$ cat src/rtl/alu_writeback.sv
// ALU result writeback stage: captures unit completions into a tagged FIFO and
// drains it to result memory through a wr/mem_ack handshake.
module alu_writeback #(
  parameter int unsigned DEPTH    = 4,
  parameter logic [7:0]  RES_BASE = 8'hF0
) (
  input  logic       clk,
  input  logic       rst,
  input  logic       done_suma,
  input  logic       done_complemento,
  input  logic       done_shiftl,
  input  logic       done_shiftR,
  input  logic       done_compc,
  input  logic       done_compn,
  input  logic       done_load,
  input  logic [7:0] res_suma,
  input  logic [7:0] res_complemento,
  input  logic [7:0] res_shiftl,
  input  logic [7:0] res_shiftR,
  input  logic [7:0] res_compc,
  input  logic [7:0] res_compn,
  input  logic [7:0] res_load,
  input  logic       mem_ack,
  output logic       wr,
  output logic [7:0] addr,
  output logic [7:0] data_out,
  output logic       wb_done,
  output logic       busy,
  output logic       overflow,
  output logic       collision,
  output logic       dbg_state_o
);

  localparam int unsigned PW = (DEPTH > 1) ? $clog2(DEPTH) : 1;
  localparam int unsigned CW = $clog2(DEPTH + 1);

  // Handshake: wr stays high with addr/data_out stable until mem_ack is
  // sampled high on a rising edge; that edge completes the transfer.
  typedef enum logic {
    S_IDLE  = 1'b0,
    S_WRITE = 1'b1
  } state_e;

  state_e         state_q, state_d;
  logic [10:0]    mem_q [DEPTH];
  logic [PW-1:0]  wr_ptr_q, rd_ptr_q;
  logic [CW-1:0]  count_q, count_d;
  logic [7:0]     addr_q, addr_d;
  logic [7:0]     data_q, data_d;
  logic           wb_done_q, wb_done_d;
  logic           overflow_q, overflow_d;
  logic           collision_q, collision_d;

  logic [6:0]     done_vec;
  logic           push_req, push, pop, full, multi;
  logic [2:0]     push_tag;
  logic [7:0]     push_data;
  logic [10:0]    head_entry, next_entry;
  logic           load_head, load_next;

  assign done_vec = {done_load, done_compn, done_compc, done_shiftR,
                     done_shiftl, done_complemento, done_suma};

  // Lowest tag wins when several units complete together.
  always_comb begin
    push_tag  = 3'd0;
    push_data = 8'h00;
    casez (done_vec)
      7'b??????1: begin push_tag = 3'd0; push_data = res_suma;        end
      7'b?????10: begin push_tag = 3'd1; push_data = res_complemento; end
      7'b????100: begin push_tag = 3'd2; push_data = res_shiftl;      end
      7'b???1000: begin push_tag = 3'd3; push_data = res_shiftR;      end
      7'b??10000: begin push_tag = 3'd4; push_data = res_compc;       end
      7'b?100000: begin push_tag = 3'd5; push_data = res_compn;       end
      7'b1000000: begin push_tag = 3'd7; push_data = res_load;        end
      default:    begin push_tag = 3'd0; push_data = 8'h00;           end
    endcase
  end

  assign push_req = |done_vec;
  assign multi    = (done_vec & (done_vec - 7'd1)) != 7'd0;
  assign full     = (count_q == CW'(DEPTH));
  assign pop      = (state_q == S_WRITE) && mem_ack;
  assign push     = push_req && (!full || pop);
  assign count_d  = count_q + CW'(push) - CW'(pop);

  // After a pop the new head is the next stored entry, or the entry being
  // pushed this very cycle when the queue held only the one being written.
  assign head_entry = mem_q[rd_ptr_q];
  assign next_entry = (count_q > CW'(1)) ? mem_q[rd_ptr_q + PW'(1)]
                                         : {push_tag, push_data};

  always_ff @(posedge clk) begin
    if (push) mem_q[wr_ptr_q] <= {push_tag, push_data};
  end

  always_ff @(posedge clk) begin
    if (rst) begin
      wr_ptr_q <= '0;
      rd_ptr_q <= '0;
      count_q  <= '0;
    end else begin
      if (push) wr_ptr_q <= wr_ptr_q + PW'(1);
      if (pop)  rd_ptr_q <= rd_ptr_q + PW'(1);
      count_q <= count_d;
    end
  end

  // FSM state register
  always_ff @(posedge clk) begin
    if (rst) state_q <= S_IDLE;
    else     state_q <= state_d;
  end

  // FSM next state
  always_comb begin
    state_d   = state_q;
    load_head = 1'b0;
    load_next = 1'b0;
    case (state_q)
      S_IDLE: begin
        if (count_q != '0) begin
          state_d   = S_WRITE;
          load_head = 1'b1;
        end
      end
      S_WRITE: begin
        if (mem_ack) begin
          if (count_d != '0) load_next = 1'b1;
          else               state_d   = S_IDLE;
        end
      end
      default: state_d = S_IDLE;
    endcase
  end

  // FSM outputs
  always_comb begin
    wr          = (state_q == S_WRITE);
    busy        = (count_q != '0) || (state_q == S_WRITE);
    dbg_state_o = state_q;
  end

  always_comb begin
    addr_d = addr_q;
    data_d = data_q;
    if (load_head) begin
      addr_d = RES_BASE + {5'b00000, head_entry[10:8]};
      data_d = head_entry[7:0];
    end else if (load_next) begin
      addr_d = RES_BASE + {5'b00000, next_entry[10:8]};
      data_d = next_entry[7:0];
    end
    wb_done_d   = pop;
    overflow_d  = overflow_q | (push_req && full && !pop);
    collision_d = collision_q | multi;
  end

  always_ff @(posedge clk) begin
    if (rst) begin
      addr_q      <= 8'h00;
      data_q      <= 8'h00;
      wb_done_q   <= 1'b0;
      overflow_q  <= 1'b0;
      collision_q <= 1'b0;
    end else begin
      addr_q      <= addr_d;
      data_q      <= data_d;
      wb_done_q   <= wb_done_d;
      overflow_q  <= overflow_d;
      collision_q <= collision_d;
    end
  end

  assign addr      = addr_q;
  assign data_out  = data_q;
  assign wb_done   = wb_done_q;
  assign overflow  = overflow_q;
  assign collision = collision_q;

endmodule

$ cat config.mk
export PLATFORM = asap7
export DESIGN_NAME = alu_writeback
export DESIGN_NICKNAME = d
export VERILOG_FILES = /design/src/rtl/alu_writeback.sv
export SDC_FILE = /design/constraint.sdc
export NUM_CORES = 1
export LEC_CHECK = 0
export BUFFER_PORTS_ARGS = -buffer_cell BUFx2_ASAP7_75t_R
export CORE_UTILIZATION = 50
export CORNER = TC
export CTS_CLUSTER_SIZE = 12
export DETAILED_ROUTE_END_ITERATION = 12
export PLACE_DENSITY_LB_ADDON = 0.3
export REMOVE_ABC_BUFFERS = 1
export SLEW_MARGIN = 15
export SYNTH_ARGS = -nofsm -noshare
export SYNTH_HDL_FRONTEND = slang
export SYNTH_SLANG_ARGS = --single-unit
$ cat constraint.sdc
# times in ps, capacitances in fF
create_clock -name clk -period 642 [get_ports clk]
set_input_delay 192.6 -clock clk [delete_from_list [all_inputs] [get_ports clk]]
set_output_delay 192.6 -clock clk [all_outputs]
set_load 1 [all_outputs]
==> results of run 1 <==
## path summary, 6_finish.rpt
kind / startpoint / end / slack (ps) / depth (start not counted)
max reg2reg: dbg_state_o / addr[0] / 187 / 12
min reg2reg: mem_q[0][6] / mem_q[0][6] / 65 / 2
min: mem_q[0][6] / mem_q[0][6] / 65 / 2
max: done_shiftR / addr[0] / 79 / 13
## synthesized netlist by cell type (all sizes together), types with 2 or more instances
library cell,n,area (um^2)
OAI21,2,0.2333
AND3,9,0.7873
OR4,3,0.3208
MAJ,2,0.2770
AND2,32,2.799
BUF,40,3.003
OR2,2,0.1750
INV,61,2.683
AO21,44,3.849
OA21,71,7.246
NOR2,14,1.225
OR3,26,2.304
NAND2,85,7.436
AO32,8,0.9331
DFFHQN,69,20.12
XNOR2,5,0.8019
OA211,50,5.832
AO22,8,1.050
## layer usage
metal	vias up	track usage, %	wire length, um
M7	-	0	0
M3	282	18.21	623
M6	0	0	0
M1	1953	-	-
M2	2604	21.53	524
M4	37	4.315	162
M5	0	3.085	32
## flip-flops by register name (all words and copies together), names as in the netlist, named ones only
name         flops
addr             4
collision        1
count_q          3
data_out         8
dbg_state_o      1
mem_q           44
overflow         1
rd_ptr_q         2
wb_done          1
wr_ptr_q         2
## where the power goes
part	switching [mW]	internal, mW
clock	0.0448	0.0560
sequential	0.0590	0.236
combinational	0.181	0.232
## logic make-up (layout without fill, tap and decap cells)
family                     Yosys count  in the layout
other                                1              1
DFF                                 69             69
buffers and inverters              101            169
xor gates and xnor gates             5              5
adders and majority gates            3              3
and+or+nand+nor                    174            174
AOI/OAI and AO/OA                  186            186
## tightest hold or removal path, cell delays in order, from the launching register on
cell and delay, ps:
DFFHQNx1_ASAP7_75t_R 55, NAND2x1_ASAP7_75t_R 10, OA21x2_ASAP7_75t_R 16
## stage by stage
step / utilization, % / setup slack (ps)
after floorplan: - / 69.65
after global placement: 55.51 / 20.92
after detailed placement: 55.51 / 14.71
after CTS: 57.13 / 84.24
after global routing: 57.13 / 72.35
final: 57.13 / 79.47
## layout make-up
type	count	area, um^2	share of cell area [%]
clock inverter	1	0.07290	0.1036
clock buffer	15	1.925	2.736
sequential	69	20.12	28.60
timing repair buffer	92	6.794	9.658
multi-input combinational	368	36.32	51.63
tie	1	0.04374	0.06218
tap	82	2.391	3.399
inverter	61	2.683	3.813
==> impl_metrics.json, run 1 <==
{
  "vdd.ir_drop.worst_mv": 4.984,
  "final_hold_vio_count": 0,
  "clock_tree_from_tritoncts": "done",
  "startpoint_type": "primary input",
  "total_leakage_power_nw": 58.18,
  "place_hpwl_um": 980.7,
  "first_global_vias": 4609,
  "avgRoutedWirePerCell_um": 1.949,
  "worstPathCellList": "BUFx2 > OR4x2 > NOR2x1 > OR3x1 > AND2x2 > NOR2x1 > FAx1 > XNOR2x2 > XNOR2x2 > OA211x2 > OAI21x1 > OA211x2 > OA21x2",
  "post-route-drc-count": 0,
  "placedCellCount": 673,
  "synth_adder_area_share_pct": 0.7739,
  "synth_register_bits": 69,
  "first_pass_iters": 3,
  "cp.arrival_ps": 620,
  "die_width_um": 13.15,
  "cts_buffers": 9,
  "min_period_over_period_pct": 87.62,
  "post_synthesis_xor_xnor_area_fraction_pct": 1.290,
  "place.port_buffers": 86,
  "critical-path-top-delay-family": "compound AO/OA/AOI/OAI gates",
  "htree_levels": 3,
  "slew_viol_final": 0,
  "setup.worst_path.end_class": "flop",
  "die-height_um": 13.15,
  "die-area_um2": 172.9,
  "cts_resized": 0,
  "fmaxAchievable_ghz": 1.778,
  "ys_dominant_reg_cell": "DFFHQNx1_ASAP7_75t_R",
  "clock_latency_at_the_later_pin_of_the_worst_skew_pair_ps": 63,
  "setup_violations": 0,
  "start_util_pct": 50.49,
  "timing.max_slew.rel_slack_pct": 31.18,
  "cp_data_required_time_ps": 699,
  "tightestPinTransition_ps": 220.2,
  "syn_area_per_cell_um2": 0.1153,
  "final_common_cell": "BUFx2_ASAP7_75t_R",
  "top_library_cells_by_usage_in_the_layout_fill_and_taps_aside": "BUFx2_ASAP7_75t_R, NAND2x1_ASAP7_75t_R, OA21x2_ASAP7_75t_R",
  "clock_tree.root_cell": "BUFx4_ASAP7_75t_R",
  "row_count": 41,
  "hold_slack_ps": 65.46,
  "areaGrowthSynthToFinish_pct": 13.16,
  "final_net_count": 669,
  "synth_simple_gate_area_share_pct": 24.81,
  "postPlaceCellArea_um2": 68.35,
  "global_route.overflow_total": 0,
  "via_per_inst": 7.077,
  "post_cts_hold_buffer_count": 0,
  "synth_comb_area_leader": "compound AO/OA/AOI/OAI gates",
  "detail_route.iter0.violations": 97,
  "grt_pass1_wl_um": 2184,
  "synthesis.area_um2": 62.17,
  "run_status": "completed",
  "via_count": 4876,
  "clkSlewWorstSetupHoldPaths_ps": 21,
  "totalWireLength_um": 1343,
  "critPathBufInv": 1,
  "timing_worst_setup_path_type": "primary input to flop",
  "grt_start_max_net_pins": 45,
  "p_per_area_mw_per_mm2": 11500,
  "max_cap_violations": 0,
  "cp_max_fo": 12,
  "final_layout_setup_total_negative_slack_ps": 0,
  "routabilityCongestion": 0.5434,
  "core-area_um2": 123.1,
  "synth-async-reset-ratio_pct": 0,
  "cpPeakStageDelay_ps": 64,
  "synth_compound_gate_area_share_pct": 31.54,
  "post_synth_inst_count": 539,
  "grt_util_all_layers_pct": 9.611,
  "final_cell_count_no_fill": 689,
  "final_period_minus_worst_setup_slack_ps": 562.5,
  "total_power_mw": 0.8092,
  "ant_nets": 0,
  "yosysWarnings": 1,
  "io_pins": 88,
  "ys_seq_area_share_pct": 32.36,
  "post-cts-setup-buffer-count": 0,
  "setup_repair_after_global_routing_missed_its_margin": "false",
  "synth.distinct_cells": 32,
  "cts_num_sinks": 69,
  "hp-class": "flop to flop",
  "final.fill_count": 667,
  "worst_clock_skew_ps": 5.057,
  "clock_tree.buffer_depth": 2,
  "post_layout_instance_area_um2": 70.35,
  "antenna_cells_inserted": 0,
  "post_route_cells_drive_above_1_share_pct": 45.30,
  "crit_slowest_cell": "OA211x2_ASAP7_75t_R"
}
No activity file was read; power rests on OpenSTA's default activity.
==> inputs of run 2 (changes only) <==
==> constraint.sdc (replaced) <==
# times in ps, capacitances in fF
create_clock -name clk -period 550 [get_ports clk]
set_input_delay 165 -clock clk [delete_from_list [all_inputs] [get_ports clk]]
set_output_delay 165 -clock clk [all_outputs]
set_load 1 [all_outputs]
==> run 2 against run 1 <==
- total power is 19% higher
- sequential cell count stayed put
- sequential share of layout area is 0.52 points lower
- core utilization is 1.1 points higher
- sequential power is 17% higher
- first-iteration DRC count is 4.1% higher
- die area stayed put
- cell count is 2.3% higher
- clock skew is 0.34 ps lower
- clock-buffer cell count is 1 lower
- combinational power is 23% higher
- critical path type unchanged
- highest routed layer unchanged
==> impl_metrics.json, run 2 (synthesized netlist as in run 1, its figures left out) <==
{
  "critPathBufInv": 2,
  "grt_pass1_wl_um": 2155,
  "worstPathCellList": "BUFx2 > OR4x2 > NOR2x1 > OR3x1 > AND2x2 > NOR2x1 > FAx1 > XNOR2x2 > XNOR2x2 > OA211x2 > OA21x2 > BUFx6f > AO21x1 > OA21x2",
  "cp.arrival_ps": 559,
  "setup_repair_after_global_routing_missed_its_margin": "false",
  "place.port_buffers": 86,
  "final_period_minus_worst_setup_slack_ps": 503.3,
  "detail_route_m3_wl_um": 630,
  "core-area_um2": 123.1,
  "final.fill_count": 679,
  "groute.layer.m2.usage_pct": 21.29,
  "avgRoutedWirePerCell_um": 1.918,
  "global_route.peak_usage_layer": "M2",
  "startpoint_type": "primary input",
  "setup.worst_path.end_class": "flop",
  "r2r_cells": 13,
  "first_pass_iters": 4,
  "clock_tree.buffer_depth": 2,
  "hp-class": "flop to flop",
  "via_count": 4883,
  "crit_slowest_cell": "OR4x2_ASAP7_75t_R",
  "critical-path-top-delay-family": "simple AND/OR/NAND/NOR gates",
  "slew_viol_final": 0,
  "cts_num_sinks": 69,
  "ant_nets": 0,
  "vdd.ir_drop.worst_mv": 5.482,
  "fmaxAchievable_ghz": 1.987,
  "final_common_cell": "BUFx2_ASAP7_75t_R",
  "first_global_vias": 4547,
  "grt_start_max_net_pins": 47,
  "clock_tree.root_cell": "BUFx4_ASAP7_75t_R",
  "dpl_worst_slack_ps": -13.34,
  "clkSlewWorstSetupHoldPaths_ps": 23,
  "total_length_of_routed_m4_wires_um": 177,
  "worst_clock_skew_ps": 4.718,
  "via_per_inst": 6.926,
  "routabilityCongestion": 0.5455,
  "setup_violations": 0,
  "fin_ws_ps": 46.71,
  "layout.core_utilization_pct": 58.18,
  "htree_levels": 3,
  "clock_latency_at_the_later_pin_of_the_worst_skew_pair_ps": 63,
  "final_hold_vio_count": 0,
  "p_per_area_mw_per_mm2": 13410,
  "crit_end": "data_out[1]",
  "die_width_um": 13.15,
  "global_route.overflow_total": 0,
  "cp_max_fo": 8,
  "post-route-drc-count": 0,
  "tightestPinTransition_ps": 227.3,
  "clock_tree_from_tritoncts": "done",
  "post_route_cells_drive_above_1_share_pct": 46.71,
  "row_count": 41,
  "final_net_count": 685,
  "hold_slack_ps": 66.11,
  "worstSetupStartpoint": "done_shiftR",
  "post_cts_hold_buffer_count": 0,
  "total_power_mw": 0.9605,
  "timing_worst_setup_path_type": "primary input to flop",
  "critical_path_depth": 14,
  "die-area_um2": 172.9,
  "antenna_cells_inserted": 0,
  "m4_grt_util_pct": 4.202,
  "wirelength_m2_um": 519,
  "run_status": "completed",
  "min_period_over_period_pct": 91.51,
  "max_cap_violations": 0,
  "place_hpwl_um": 991,
  "die-height_um": 13.15,
  "start_util_pct": 50.49,
  "gr-usage-m3_pct": 18.28,
  "ff2ff_setup_slack_ps": 108,
  "io_pins": 88,
  "r2r-start": "dbg_state_o",
  "timing.max_slew.rel_slack_pct": 28.98,
  "top_library_cells_by_usage_in_the_layout_fill_and_taps_aside": "BUFx2_ASAP7_75t_R, NAND2x1_ASAP7_75t_R, OA21x2_ASAP7_75t_R",
  "cts_buffers": 9,
  "cp_data_required_time_ps": 606,
  "totalWireLength_um": 1352,
  "largest-register": "mem_q",
  "areaGrowthSynthToFinish_pct": 15.24,
  "r2r_end": "data_out[1]",
  "grt_util_all_layers_pct": 9.449,
  "detail_route.iter0.violations": 101,
  "cpPeakStageDelay_ps": 48,
  "total_leakage_power_nw": 60.13,
  "cts_resized": 0,
  "largest_reg_flops": 44,
  "post-cts-setup-buffer-count": 0,
  "final_layout_setup_total_negative_slack_ps": 0
}
## run 2: changes by cell type in the layout (fill, tap and decap cells not counted), sizes merged
| cell | change |
|---|---|
| BUF | +15 |
| INV | +1 |
## run 2: final cells by class
class	instances	area (um^2)	share of cell area [%]
clock buffers	14	1.633	2.279
clock inverters	2	0.1458	0.2035
inverters	61	2.683	3.744
multi-input cells	368	36.32	50.69
flip-flops and latches	69	20.12	28.08
well taps	82	2.391	3.337
tie cells	1	0.04374	0.06105
repair buffers	108	8.311	11.60
## run 2: worst min-delay path by stage
| stage | start | endpoint | depth (start not counted) |
|---|---|---|---|
| floorplan | mem_q[0][0] | mem_q[0][0] | 2 |
| global placement | mem_q[3][8] | mem_q[3][8] | 2 |
| detailed placement | mem_q[0][4] | mem_q[0][4] | 2 |
| CTS | mem_q[0][4] | mem_q[0][4] | 2 |
| global route | mem_q[0][6] | mem_q[0][6] | 2 |
| finish | mem_q[2][5] | mem_q[2][5] | 2 |
## run 2: metal layers
layer | share of wire (%) | vias up
M7 | 0 | -
M6 | 0 | 0
M5 | 1.8 | 0
M4 | 13 | 28
M3 | 47 | 310
M2 | 38 | 2560
M1 | - | 1985
## run 2: stage by stage
| stage | area, um^2 | cells |
|---|---|---|
| finish | 71.65 | 705 |
| global route | 71.65 | 705 |
| CTS | 71.65 | 705 |
| detailed placement | 69.87 | 689 |
| global placement | 69.87 | 689 |
| floorplan | 59.17 | 499 |
## run 2: power by group
| part | switching, mW | internal (mW) |
|---|---|---|
| combinational | 0.219 | 0.291 |
| clock | 0.0524 | 0.0543 |
| sequential | 0.0679 | 0.276 |
| total | 0.339 | 0.621 |
## run 2: worst min-delay path: stages (launching register included)
cell	delay, ps
DFFHQNx1_ASAP7_75t_R	56
NAND2x1_ASAP7_75t_R	11
OA21x2_ASAP7_75t_R	16
==> inputs of run 3 (changes only) <==
--- a/config.mk
+++ b/config.mk
@@ -6,12 +6,13 @@
 export NUM_CORES = 1
 export LEC_CHECK = 0
 export BUFFER_PORTS_ARGS = -buffer_cell BUFx2_ASAP7_75t_R
+export CORE_MARGIN = 1.5
 export CORE_UTILIZATION = 50
 export CORNER = TC
 export CTS_CLUSTER_SIZE = 12
 export DETAILED_ROUTE_END_ITERATION = 12
+export MAX_ROUTING_LAYER = M5
 export PLACE_DENSITY_LB_ADDON = 0.3
-export REMOVE_ABC_BUFFERS = 1
 export SLEW_MARGIN = 15
 export SYNTH_ARGS = -nofsm -noshare
 export SYNTH_HDL_FRONTEND = slang
==> run 3 against run 2 <==
- total power rose by 0.43%
- sequential share of layout area barely moved
- sequential cell count did not move
- final area barely moved
- clock-buffer cell count rose by 1
- routed wire length rose by 0.37%
==> impl_metrics.json, run 3 (synthesized netlist as in run 1, its figures left out) <==
{
  "largest_reg_flops": 44,
  "place.port_buffers": 86,
  "internal_power_consumption_mw": 0.6274,
  "areaGrowthSynthToFinish_pct": 15.29,
  "detail_route_m3_wl_um": 586,
  "place_hpwl_um": 1024,
  "crit_slowest_cell": "OR4x2_ASAP7_75t_R",
  "wirelength_m2_um": 567,
  "ff2ff_setup_slack_ps": 111,
  "cp_data_required_time_ps": 599,
  "synthesis.nets": 606,
  "placedCellCount": 686,
  "final_net_count": 684,
  "clock_tree_from_tritoncts": "done",
  "timing.max_slew.rel_slack_pct": 52.50,
  "p_per_area_mw_per_mm2": 13460,
  "final_period_minus_worst_setup_slack_ps": 500.6,
  "die-height_um": 14.15,
  "setup_violations": 0,
  "setup.worst_path.end_class": "flop",
  "first_global_vias": 4534,
  "final_common_cell": "BUFx2_ASAP7_75t_R",
  "start_util_pct": 51.75,
  "final_hold_vio_count": 0,
  "first_pass_iters": 4,
  "cp.arrival_ps": 550,
  "totalWireLength_um": 1357,
  "timing_worst_setup_path_type": "primary input to flop",
  "row_count": 40,
  "min_period_over_period_pct": 91.02,
  "pwr-share-seq_pct": 35.5,
  "ant_nets": 0,
  "die_width_um": 14.15,
  "core-area_um2": 120.1,
  "cp_max_fo": 10,
  "slew_viol_final": 0,
  "run_status": "completed",
  "post-route-drc-count": 0,
  "via_per_inst": 6.917,
  "layout.core_utilization_pct": 59.66,
  "avgRoutedWirePerCell_um": 1.933,
  "die-area_um2": 200.2,
  "pwr-share-comb_pct": 52.6,
  "final_cell_count_no_fill": 702,
  "grt_pass1_wl_um": 2151,
  "worstPathCellList": "BUFx2 > OR4x2 > NOR2x1 > OR3x1 > AND2x2 > NOR2x1 > FAx1 > XNOR2x2 > XNOR2x2 > OA211x2 > OAI21x1 > OA21x2 > OA21x2",
  "detail_route.iter0.violations": 65,
  "clock_latency_at_the_later_pin_of_the_worst_skew_pair_ps": 63,
  "vdd.ir_drop.worst_mv": 6.270,
  "final.fill_count": 660,
  "total_switching_power_mw": 0.3372,
  "grt_util_all_layers_pct": 10.91,
  "global_route.overflow_total": 0,
  "cpPeakStageDelay_ps": 48,
  "post_cts_hold_buffer_count": 0,
  "worst_clock_skew_ps": 3.965,
  "max_cap_violations": 0,
  "setup_repair_after_global_routing_missed_its_margin": "false",
  "cts_num_sinks": 69,
  "total_leakage_power_nw": 60.29,
  "clock_tree.root_cell": "BUFx4_ASAP7_75t_R",
  "post-cts-setup-buffer-count": 0,
  "post_route_cells_drive_above_1_share_pct": 46.62,
  "routabilityCongestion": 0.6117,
  "hp-class": "flop to flop",
  "clock_tree.buffer_depth": 2,
  "cts_resized": 0,
  "grt_start_max_net_pins": 47,
  "htree_levels": 3,
  "switching_share_pct": 34.96,
  "cts_buffers": 9,
  "startpoint_type": "primary input",
  "top_library_cells_by_usage_in_the_layout_fill_and_taps_aside": "BUFx2_ASAP7_75t_R, NAND2x1_ASAP7_75t_R, OA21x2_ASAP7_75t_R",
  "io_pins": 88,
  "tightestPinTransition_ps": 152.0,
  "p_clk_share_pct": 11.9,
  "clkSlewWorstSetupHoldPaths_ps": 21,
  "via_count": 4856,
  "total_length_of_routed_m4_wires_um": 172,
  "fmaxAchievable_ghz": 1.997,
  "antenna_cells_inserted": 0,
  "largest-register": "mem_q"
}
## run 3: cell types whose count changed in the layout (fill, tap and decap cells not counted), sizes merged
| cell | change |
|---|---|
| INV | -1 |
## run 3: power groups by stage
| stage | Clock [mW] | Sequential (mW) | Combinational, mW |
|---|---|---|---|
| global placement | 0 | 0.348 | 0.499 |
| detailed placement | 0 | 0.349 | 0.506 |
| floorplan | 0 | 0.339 | 0.443 |
| CTS | 0.116 | 0.343 | 0.508 |
| global route | 0.121 | 0.347 | 0.532 |
| finish | 0.115 | 0.342 | 0.507 |
## run 3: cell type report
type	count	area, um^2	share of cell area [%]
multi-input cells	368	36.32	50.67
flip-flops and latches	69	20.12	28.07
repair buffers	107	8.223	11.47
inverters	61	2.683	3.743
well taps	80	2.333	3.255
clock buffers	15	1.881	2.624
clock inverters	1	0.07290	0.1017
tie cells	1	0.04374	0.06103
## run 3: final timing paths
check,startpoint,cells after the start,to
worst max-delay path,done_shiftR,13,data_out[2]
worst min-delay path,mem_q[0][0],2,mem_q[0][0]
worst max register to register,dbg_state_o,12,data_out[2]
worst min register to register,mem_q[0][0],2,mem_q[0][0]
## run 3: stage by stage
stage	TNS [ps]	area (um^2)	total power [mW]	setup slack, ps	hold slack [ps]
after floorplan	0	62.17	0.7814	2.659	64.30
after global placement	-116.7	69.72	0.8470	-12.71	65.64
after detailed placement	-196.2	69.72	0.8547	-19.29	65.51
after CTS	0	71.68	0.9657	51.33	65.94
after global routing	0	71.68	0.9994	43.21	67.43
final	0	71.68	0.9646	49.37	65.83
## run 3: worst max-delay path: cells and delay by family
kind	cells	cell delay, ps
fa+ha+maj	1	33
compound gates	4	138
xor+xnor	2	69
simple gates	5	126
buf+inv	1	17
## run 3: layer usage
metal / vias to the layer above / global-route usage, % / share of wire, %
M3: 307 / 15.07 / 43
M2: 2543 / 19.82 / 42
M6: 0 / - / 0
M4: 23 / 3.686 / 13
M7: - / - / 0
M5: 0 / 2.571 / 2.2
M1: 1983 / - / -
